$ cat src/rtl/csr_exec_unit.sv
// Execute-stage sequencer for RV32 SYSTEM ops (CSRRW/S/C[I], ECALL, MRET).
// Drives the CSR file port set and returns the rd writeback value and PC redirect.
module csr_exec_unit #(
    parameter int                    DATA_WIDTH  = 32,
    parameter logic [DATA_WIDTH-1:0] ECALL_CAUSE = 32'd11
) (
    input  logic                    clk,
    input  logic                    rst,

    input  logic                    in_valid,
    output logic                    in_ready,
    input  logic [2:0]              in_op,
    input  logic                    in_use_imm,
    input  logic                    in_src_zero,
    input  logic [11:0]             in_csr_addr,
    input  logic [DATA_WIDTH-1:0]   in_rs1_val,
    input  logic [4:0]              in_zimm,
    input  logic [4:0]              in_rd,
    input  logic [DATA_WIDTH-1:0]   in_pc,

    output logic [11:0]             csr_rd_addr,
    output logic [11:0]             csr_wr_addr,
    output logic                    csr_wren,
    output logic [DATA_WIDTH-1:0]   csr_wdata,
    output logic                    csr_ecallwr,
    output logic                    csr_ecallrd,
    output logic                    csr_mret,
    output logic [2*DATA_WIDTH-1:0] csr_ecall_pkg,
    input  logic [DATA_WIDTH-1:0]   csr_rdata,

    output logic                    out_valid,
    input  logic                    out_ready,
    output logic [4:0]              out_rd,
    output logic                    out_rd_wen,
    output logic [DATA_WIDTH-1:0]   out_rd_data,
    output logic                    out_redirect,
    output logic [DATA_WIDTH-1:0]   out_redirect_pc
);

    typedef enum logic [1:0] {
        S_IDLE,
        S_EXEC,
        S_TRAP,
        S_RESP
    } state_e;

    localparam logic [2:0] OP_RW    = 3'b001;
    localparam logic [2:0] OP_RS    = 3'b010;
    localparam logic [2:0] OP_RC    = 3'b011;
    localparam logic [2:0] OP_ECALL = 3'b100;
    localparam logic [2:0] OP_MRET  = 3'b101;

    state_e                  state_q, state_d;
    logic [2:0]              op_q;
    logic                    use_imm_q, src_zero_q;
    logic [11:0]             addr_q;
    logic [DATA_WIDTH-1:0]   rs1_q, pc_q;
    logic [4:0]              zimm_q, rd_q;

    logic [4:0]              out_rd_q, out_rd_d;
    logic                    rd_wen_q, rd_wen_d;
    logic [DATA_WIDTH-1:0]   rd_data_q, rd_data_d;
    logic                    redirect_q, redirect_d;
    logic [DATA_WIDTH-1:0]   redirect_pc_q, redirect_pc_d;

    logic                    accept;
    logic                    is_csr_op;
    logic [DATA_WIDTH-1:0]   src, new_val;

    assign accept    = (state_q == S_IDLE) && in_valid;
    assign is_csr_op = (op_q == OP_RW) || (op_q == OP_RS) || (op_q == OP_RC);
    assign src       = use_imm_q ? {{(DATA_WIDTH-5){1'b0}}, zimm_q} : rs1_q;

    always_comb begin
        unique case (op_q)
            OP_RS:   new_val = csr_rdata | src;
            OP_RC:   new_val = csr_rdata & ~src;
            default: new_val = src;
        endcase
    end

    // NOTE: sequential state uses non-blocking assignments so every register
    // samples the pre-edge values of the others, independent of statement order.
    always_ff @(posedge clk) begin
        if (rst) begin
            state_q       <= S_IDLE;
            op_q          <= '0;
            use_imm_q     <= 1'b0;
            src_zero_q    <= 1'b0;
            addr_q        <= '0;
            rs1_q         <= '0;
            zimm_q        <= '0;
            rd_q          <= '0;
            pc_q          <= '0;
            out_rd_q      <= '0;
            rd_wen_q      <= 1'b0;
            rd_data_q     <= '0;
            redirect_q    <= 1'b0;
            redirect_pc_q <= '0;
        end else begin
            state_q       <= state_d;
            out_rd_q      <= out_rd_d;
            rd_wen_q      <= rd_wen_d;
            rd_data_q     <= rd_data_d;
            redirect_q    <= redirect_d;
            redirect_pc_q <= redirect_pc_d;
            if (accept) begin
                op_q       <= in_op;
                use_imm_q  <= in_use_imm;
                src_zero_q <= in_src_zero;
                addr_q     <= in_csr_addr;
                rs1_q      <= in_rs1_val;
                zimm_q     <= in_zimm;
                rd_q       <= in_rd;
                pc_q       <= in_pc;
            end
        end
    end

    // NOTE: every output and next-state signal gets a default first, so no
    // path through the case statement can infer a latch.
    always_comb begin
        state_d       = state_q;
        in_ready      = 1'b0;
        out_valid     = 1'b0;
        csr_rd_addr   = '0;
        csr_wr_addr   = '0;
        csr_wren      = 1'b0;
        csr_wdata     = '0;
        csr_ecallwr   = 1'b0;
        csr_ecallrd   = 1'b0;
        csr_mret      = 1'b0;
        csr_ecall_pkg = '0;
        out_rd_d      = out_rd_q;
        rd_wen_d      = rd_wen_q;
        rd_data_d     = rd_data_q;
        redirect_d    = redirect_q;
        redirect_pc_d = redirect_pc_q;

        unique case (state_q)
            S_IDLE: begin
                in_ready = 1'b1;
                if (in_valid) state_d = S_EXEC;
            end
            S_EXEC: begin
                out_rd_d      = rd_q;
                rd_wen_d      = 1'b0;
                rd_data_d     = '0;
                redirect_d    = 1'b0;
                redirect_pc_d = '0;
                state_d       = S_RESP;
                if (is_csr_op) begin
                    csr_rd_addr = addr_q;
                    rd_data_d   = csr_rdata;
                    rd_wen_d    = (rd_q != 5'd0);
                    // Set/clear with a zero source is a pure read; RW always writes.
                    if ((op_q == OP_RW) || !src_zero_q) begin
                        csr_wren    = 1'b1;
                        csr_wr_addr = addr_q;
                        csr_wdata   = new_val;
                    end
                end else if (op_q == OP_ECALL) begin
                    csr_ecallwr   = 1'b1;
                    csr_ecall_pkg = {ECALL_CAUSE, pc_q};
                    state_d       = S_TRAP;
                end else if (op_q == OP_MRET) begin
                    csr_mret      = 1'b1;
                    redirect_d    = 1'b1;
                    redirect_pc_d = csr_rdata;
                end
            end
            S_TRAP: begin
                csr_ecallrd   = 1'b1;
                redirect_d    = 1'b1;
                redirect_pc_d = csr_rdata;
                state_d       = S_RESP;
            end
            S_RESP: begin
                out_valid = 1'b1;
                if (out_ready) begin
                    redirect_d = 1'b0;
                    state_d    = S_IDLE;
                end
            end
            default: state_d = S_IDLE;
        endcase

        // A reset in flight must never let a CSR side effect escape.
        if (rst) begin
            csr_wren    = 1'b0;
            csr_ecallwr = 1'b0;
            csr_ecallrd = 1'b0;
            csr_mret    = 1'b0;
        end
    end

    assign out_rd          = out_rd_q;
    assign out_rd_wen      = rd_wen_q;
    assign out_rd_data     = rd_data_q;
    assign out_redirect    = redirect_q;
    assign out_redirect_pc = redirect_pc_q;

endmodule

$ cat config.mk
export PLATFORM = ihp-sg13g2
export DESIGN_NAME = csr_exec_unit
export DESIGN_NICKNAME = d
export VERILOG_FILES = /design/src/rtl/csr_exec_unit.sv
export SDC_FILE = /design/constraint.sdc
export NUM_CORES = 1
export LEC_CHECK = 0
export BUFFER_PORTS_ARGS = -buffer_cell sg13g2_buf_4
export CORE_UTILIZATION = 53
export CTS_CLUSTER_DIAMETER = 200
export DETAILED_ROUTE_END_ITERATION = 7
export HOLD_SLACK_MARGIN = 0.02
export PLACE_DENSITY = 0.93
export SLEW_MARGIN = 20
export SYNTH_ARGS = -nofsm -noshare
export SYNTH_HDL_FRONTEND = slang
export SYNTH_SLANG_ARGS = --single-unit
$ cat constraint.sdc
create_clock -name clk -period 1.4 [get_ports clk]
set_input_delay 0.28 -clock clk [delete_from_list [all_inputs] [get_ports clk]]
set_output_delay 0.28 -clock clk [all_outputs]
set_load 0.02 [all_outputs]
### Word level (Yosys, flattened, before mapping)

Index checks and enable logic that the tools add are counted.

* word-level logic and storage cells: 81
* output and inout bits: 197
* bits in registers: 164
* input port bits: 127

* reduce and logical (&&, ||, !) cells: 11
* equal/unequal tests: 10
* bitwise gates (word level): 3
* multiplexer cells: 43

Operators with widths (count)
* 32-bit two-way mux: 8
* 32-bit one-hot mux with 2 select lines: 2
* 36-bit two-way mux: 3
* 12-bit two-way mux: 5
* 32-bit AND: 1
* 32-bit inverter: 1
* 32-bit bitwise OR: 1
* 1-bit two-way mux: 21
* 2-bit one-hot mux with 4 select lines: 1
* 3-bit by 2-bit equality test with 1-bit output, second input constant: 2
* 3-bit equality test, second input constant: 2
* 5-bit nonzero test: 1
* 2-bit equality test, second input constant: 2
* 2-bit two-way mux: 2
* 2-bit inequality test, second input constant: 2
* 2-bit AND reduction: 2
* 3-bit by 1-bit equality test with 1-bit output, second input constant: 1
* 1-bit logical OR: 3
* 1-bit one-hot mux with 3 select lines: 1
* 3-bit nonzero test: 1
* 2-bit by 1-bit equality test with 1-bit output, second input constant: 1
* 2-bit logical NOT: 1
* 2-bit nonzero test: 1
* 1-bit logical AND: 1
* 1-bit logical NOT: 1

### Longest topological paths before layout

Gate-level depths: netlist of run 1.

* word-level depth: 7
* mapped depth: 8
* depth with buffers taken out: 4

### Least setup slack after synthesis of run 1

Ideal clock, no wire load.

* kind: flip-flop to output port
* start point: register op_q[1]
* end point: output port csr_wdata[10]
* required time: 1.120 ns
* setup slack: 0.191 ns
* arrival: 0.929 ns
* path buffers: 3
* cell stages (with the launch flop): 7
* path through: dfrbpq_1 > buf_8 > nor2b_1 > buf_4 > buf_4 > nand3_1 > a221oi_1

* longest elaborated chain between the ends: 5
* elaborated cells between the ends (all ways): 10
* those cells by class: eq/ne: 3; mux: 4; reduce/logical: 3

RTL lines
* from (decl): RTL line 54 `logic [2:0] op_q;`
* from (signal assigned): RTL line 108 `op_q <= in_op;`
* 3-bit by 2-bit equality test with 1-bit output / 3-bit by 1-bit equality test with 1-bit output (equally long branches): RTL line 71, 75, 157
* 32-bit one-hot mux with 2 select lines (tied with other cells): RTL line 75 `unique case (op_q)`
* 32-bit two-way mux / 1-bit logical OR (equally long branches): RTL line 157, 71
* 32-bit two-way mux *: RTL line 152 `if (is_csr_op) begin`
* 32-bit two-way mux *: RTL line 140 `unique case (state_q)`
* to (decl): RTL line 24 `output logic [DATA_WIDTH-1:0] csr_wdata,`

Mark *: on every way between the ends. The rest lies on a longest branch, timed or not.

### Worst setup path in the final report of run 1

* start point: register op_q[1]
* end point: register rd_data_q[20], in the netlist out_rd_data[20]

* longest elaborated chain between the ends: 4
* elaborated cells between the ends (all ways): 6
* those cells by class: eq/ne: 3; mux: 1; reduce/logical: 2

RTL lines
* 3-bit by 1-bit equality test with 1-bit output / 3-bit by 2-bit equality test with 1-bit output (equally long branches): RTL line 71 `assign is_csr_op = (op_q == OP_RW) || (op_q == OP_RS) || (op_q == OP_RC);`
* 1-bit logical OR: RTL line 71
* 1-bit logical OR *: RTL line 71
* 32-bit two-way mux *: RTL line 152
* to (signal assigned): RTL line 104 `rd_data_q <= rd_data_d;`
* to (decl): RTL line 62 `logic [DATA_WIDTH-1:0] rd_data_q, rd_data_d;`

Marked as above.
A chain may end at the register's enable or synchronous reset.

==> impl_metrics.ini, run 1 <==
[status]
outcome = finished, violations left
violations = max-fanout violations, negative setup slack

[layout]
n_antenna_cell = 0
fillers = 853
final_nets = 1841
final_core_util = 0.8512
stdcell_count = 1716
syn_to_final_growth_pct = 56.44
drive_above_1_share = 0.2955

[setup_path]
critPathLaunchType = flip-flop
critPathArrivalTime_ns = 2.09
worstSetupEndpointType = flip-flop
critPathMaxFanout = 8
worstSetupPathType = reg -> reg
required_ns = 1.60
crit_chain = buf_1, buf_2, nor2_2, buf_1, buf_2, buf_1, buf_1, buf_1, buf_1, buf_1, buf_1, or4_2, buf_4, buf_4, o21ai_1
cp_common_cell = buf_1
path_delay_family = buffers and inverters
cp_num_buf_inv = 12
max_stage_delay_ns = 0.28
cp_slowest_cell = or4_2

[sta]
finalSetupViolations = 132
min_period_ns = 1.887
slew_violations = 0
rsz0062_at_grt = true
tns_ns = -40.74
slew_headroom = 0.8638
hold_slack_ns = 0.08450
finalHoldViolCount = 0
tightest_slew_ns = 0.3415
finalWorstSetupSlack_ns = -0.4872
period_share = 1.348
max_freq_mhz = 529.9
drv_fanout = 1
finClkSkew_ns = 0.008262

[detailed_routing]
wl_per_cell_um = 39.99
dr.first_iter.drc_count = 1462
drt_first_pass_iters = 4
drtAntennaViolNets = 0
drt-total-wl_um = 68630
drc = 0
via_count = 12300
vias_per_cell = 7.168

[cts]
cts_tree = done
clock_latency_ns = 0.38
clkTransAtPathRegs_ns = 0.03
cts-hold-fix-buffers = 0
numCtsBuffers = 49
cts_buffer_depth = 3
cts-root-buf = buf_8
clkSinkCount = 164
htreeDepth = 5

[pwr]
powerDensity_nw_per_um2 = 534.2
power_leakage_nw = 616.9
ir_drop_v = 0.01343
total_power_mw = 14.04

[synthesis]
synth_area_leaders = dfrbpq_1 (48%), nand3_1 (12%), o21ai_1 (6.7%)
avgSynthCellArea_um2 = 15.70
synth_area_um2 = 16800
synth_top_area_frac = 0.4781
synth.distinct_cells = 31
yosys-top-cells-count = nand3_1 (215), dfrbpq_1 (164), o21ai_1 (124), a21oi_1 (97), buf_1 (96)
ys_dominant_reg_cell = dfrbpq_1
synth_cells = 1070
post-synth-top-count-cell = nand3_1
synth.yosys.seq_area_share = 0.4781
yosysTopAreaCell = dfrbpq_1
yosys_warnings = 1
ys_seq_elements = 164

[job]
max_cap_violations = 0

[die]
core_area_um2 = 30880
fp.dieH_um = 213.1
start_util = 0.5441
rows = 46
die_w_um = 213.1
io_pins = 324
tapCellCount = 0
die-area_um2 = 45390

[placed_design]
globalplace.congestion = 0.6007
placedCellCount = 1602
place_hpwl_um = 39430
portBuffers = 294

[worst_hold_path]
hp-class = in -> reg

[grt]
grt_usage = 0.1690
grt_pass1_vias = 10850
antenna_found_initial = 0
grt_first_pass_wirelength_um = 86260
gr-total-overflow = 0
grt_max_degree = 17
[through the flow]
| step | setup slack (ns) | cell area, µm² |
|---|---|---|
| finish | -0.4872 | 26290 |
| global route | -0.4764 | 26290 |
| CTS | -0.2807 | 25580 |
| detailed placement | -0.01242 | 22550 |
| global placement | 0.002406 | 22520 |
| floorplan | 0.1905 | 18190 |
[sequential cells by signal, indices dropped and copies added (netlist names)]
register         flops
addr_q              12
op_q                 3
out_rd               5
out_rd_data         32
out_rd_wen           1
out_redirect         1
out_redirect_pc     32
pc_q                32
rd_q                 5
rs1_q               32
src_zero_q           1
state_q              2
use_imm_q            1
zimm_q               5
[power by group]
group	total [mW]	switching, mW	internal [mW]
registers	6.79	0.132	6.66
clock network	5.16	1.76	3.40
logic	2.09	1.16	0.927
total	14.0	3.05	11.0
[per-layer routing]
| layer | global-route usage | up-vias | wire length (µm) |
|---|---|---|---|
| Metal2 | 0.4392 | 5857 | 30540 |
| Metal1 | - | 5000 | - |
| Metal3 | 0.2293 | 1397 | 25520 |
| Metal5 | 0.002166 | - | 401 |
| Metal4 | 0.03165 | 46 | 12170 |
[worst register-to-register path: cells and delay by family, from the launching register on]
| kind | cells | stage delay, ns |
|---|---|---|
| AO/OA/AOI/OAI | 1 | 0.21 |
| buffers and inverters | 12 | 0.98 |
| flip-flops | 1 | 0.20 |
| AND/OR/NAND/NOR | 2 | 0.32 |
[cell type report]
cell class                 instances  area, µm²  area share
clock buffer                      49       1504     0.05722
multi-input combinational        699       6973      0.2653
timing repair buffer             559       8069      0.3069
inverter                          48      274.0     0.01042
sequential                       164       8045      0.3060
clock inverter                     4      21.77   0.0008283
tie                              193       1401     0.05329
[cell families (layout without fill, tap and decap cells)]
kind of cell / Yosys count / after routing / share of synthesized area
and+or+nand+nor: 440 / 440 / 0.2499
AOI/OAI and AO/OA: 253 / 253 / 0.1470
buffers and inverters: 205 / 660 / 0.1179
DFF: 164 / 164 / 0.4781
muxes: 5 / 5 / 0.005399
other: 2 / 193 / 0.0008638
xor gates and xnor gates: 1 / 1 / 0.0008638
[timing repair]
item | 4_1_cts | 5_1_grt
resized for setup | 150 | 75
setup endpoints to repair | 99 | 147
setup buffers | 40 | 24
pin swaps | 58 | 34
[placed cells by master, fill, tap and decap left out, types with 3 or more instances in the layout]
master and n:
nand3_1 215, dfrbpq_1 158, buf_16 30, o21ai_1 124, nor2_2 3, tiehi 164
nor4_2 4, and2_1 33, buf_4 261, a21oi_1 97, nor3_2 14, and2_2 15
nand2_1 15, nand3b_1 35, inv_1 49, mux2_1 4, nand2b_2 3, buf_8 126
a221oi_1 32, nand2b_1 57, tielo 29, buf_2 36, buf_1 155, dfrbpq_2 6
or4_1 5, nor4_1 30
[path summary, 6_finish.rpt]
| check | start | to | slack (ns) | depth (start not counted) |
|---|---|---|---|---|
| min reg2reg | out_rd_data[3] | out_rd_data[3] | 0.30 | 2 |
| max reg2reg | op_q[1] | out_rd_data[20] | -0.49 | 15 |
| max | op_q[1] | out_rd_data[20] | -0.49 | 15 |
| min | in_pc[13] | pc_q[13] | 0.08 | 3 |
Power figures use the tool's default switching activity.
==> run 2, diff against run 1 <==
- RECOVER_POWER: not set -> 100
- SLEW_MARGIN: 20 -> 15
==> impl_metrics.ini, run 2 (synthesized netlist as in run 1, its figures left out) <==
[cts]
numCtsBuffers = 49
cts_tree = done
cts_buffer_depth = 3
cts-root-buf = buf_8
clock_latency_ns = 0.38
clkSinkCount = 164
htreeDepth = 5
clkTransAtPathRegs_ns = 0.03

[sta]
finalWorstSetupSlack_ns = -0.4807
finalSetupViolations = 135
drv_fanout = 1
finalHoldViolCount = 0
finClkSkew_ns = 0.008118
tightest_slew_ns = 0.3291
rsz0062_at_grt = true
min_period_ns = 1.881
max_freq_mhz = 531.7
period_share = 1.343
slew_headroom = 0.8687
slew_violations = 0

[detailed_routing]
drtAntennaViolNets = 0
via_count = 12300
dr.first_iter.drc_count = 1474
drt-total-wl_um = 68640
drc = 0
drt_first_pass_iters = 4
vias_per_cell = 7.166
wl_per_cell_um = 40.00

[setup_path]
path_delay_family = buffers and inverters
cp_common_cell = buf_1
max_stage_delay_ns = 0.28
required_ns = 1.60
critPathArrivalTime_ns = 2.08
cp_slowest_cell = or4_2
cp_num_buf_inv = 12
worstSetupEndpointType = flip-flop
worstSetupPathType = reg -> reg
critPathLaunchType = flip-flop
critPathMaxFanout = 8
crit_chain = buf_1, buf_2, nor2_2, buf_1, buf_2, buf_1, buf_1, buf_1, buf_1, buf_1, buf_1, or4_2, buf_4, buf_4, o21ai_1

[layout]
final_nets = 1841
layout_commonest_cell = buf_4
fillers = 855
n_antenna_cell = 0
syn_to_final_growth_pct = 56.42
drive_above_1_share = 0.2943
mostFrequentLayoutCells = buf_4 (261), nand3_1 (215), tiehi (164)
final_core_util = 0.8511

[die]
core_area_um2 = 30880
start_util = 0.5441
tapCellCount = 0
rows = 46
die-area_um2 = 45390
die_w_um = 213.1
fp.dieH_um = 213.1
io_pins = 324

[grt]
grt_max_degree = 17
grt_first_pass_wirelength_um = 86260
gr-total-overflow = 0
grt_pass1_vias = 10850
antenna_found_initial = 0
grt_usage = 0.1690

[pwr]
power.share.clock = 0.367
power_leakage_nw = 616.8
switching_share = 0.2172
p_int_mw = 10.99
total_power_mw = 14.04
powerDensity_nw_per_um2 = 534.0
seq_power_share = 0.484
p_sw_mw = 3.048
p_comb_frac = 0.149
ir_drop_v = 0.01340

[worst_hold_path]
hp-class = in -> reg

[job]
max_cap_violations = 0

[status]
outcome = finished, violations left
violations = max-fanout violations, negative setup slack

[placed_design]
portBuffers = 294
place_hpwl_um = 39430
globalplace.congestion = 0.6007
## run 2: final cells by class
class,count,area [µm²],area share
Tie cell,193,1401,0.05329
Clock buffer,49,1504,0.05723
Timing Repair Buffer,559,8067,0.3069
Inverter,48,274.0,0.01042
Sequential cell,164,8045,0.3061
Clock inverter,4,21.77,0.0008284
Multi-Input combinational cell,699,6971,0.2652
## run 2: power by group through the flow
stage / Sequential (mW) / Combinational, mW / Clock, mW
after floorplan: 6.82 / 0.893 / 0
after global placement: 6.81 / 1.46 / 0
after detailed placement: 6.82 / 1.52 / 0
after CTS: 6.78 / 1.74 / 5.03
after global routing: 6.80 / 2.17 / 5.35
final: 6.79 / 2.09 / 5.15
## run 2: worst paths after layout
path	start	end	slack [ns]	cells past startpoint
setup / recovery	op_q[1]	out_rd_data[20]	-0.48	15
hold reg to reg	out_rd_data[3]	out_rd_data[3]	0.30	2
hold / removal	in_pc[13]	pc_q[13]	0.08	3
setup reg to reg	op_q[1]	out_rd_data[20]	-0.48	15
## run 2: worst reg2reg max path: stages (launching register included)
cell and delay [ns]:
dfrbpq_2 0.20, buf_1 0.10, buf_2 0.09, nor2_2 0.04
buf_1 0.07, buf_2 0.08, buf_1 0.07, buf_1 0.08
buf_1 0.07, buf_1 0.06, buf_1 0.07, buf_1 0.08
or4_2 0.28, buf_4 0.11, buf_4 0.10, o21ai_1 0.20
## run 2: timing repair
item,in CTS,in global routing
pin swaps,58,34
setup endpoints to repair,99,147
gates resized for setup,150,75
setup buffers,40,24
hold buffers,0,0
## run 2: routing by layer
| metal | global-route usage | vias up | wire, µm |
|---|---|---|---|
| Metal5 | 0.002166 | - | 432 |
| Metal4 | 0.03165 | 55 | 12240 |
| Metal3 | 0.2293 | 1383 | 25490 |
| Metal2 | 0.4392 | 5859 | 30470 |
| Metal1 | - | 5000 | - |
## run 2: metrics by stage
step                      setup TNS (ns)  instance area, µm²  hold slack, ns  worst slack [ns]  instances
after global placement                 0               22520          0.2817          0.002406       1599
after global routing              -47.77               26280         0.05641           -0.4764       1716
final                             -40.81               26280         0.08421           -0.4807       1716
after floorplan                        0               18190          0.2831            0.1905       1261
after CTS                         -18.79               25580         0.06170           -0.2807       1694
after detailed placement        -0.02049               22550          0.2837          -0.01242       1602
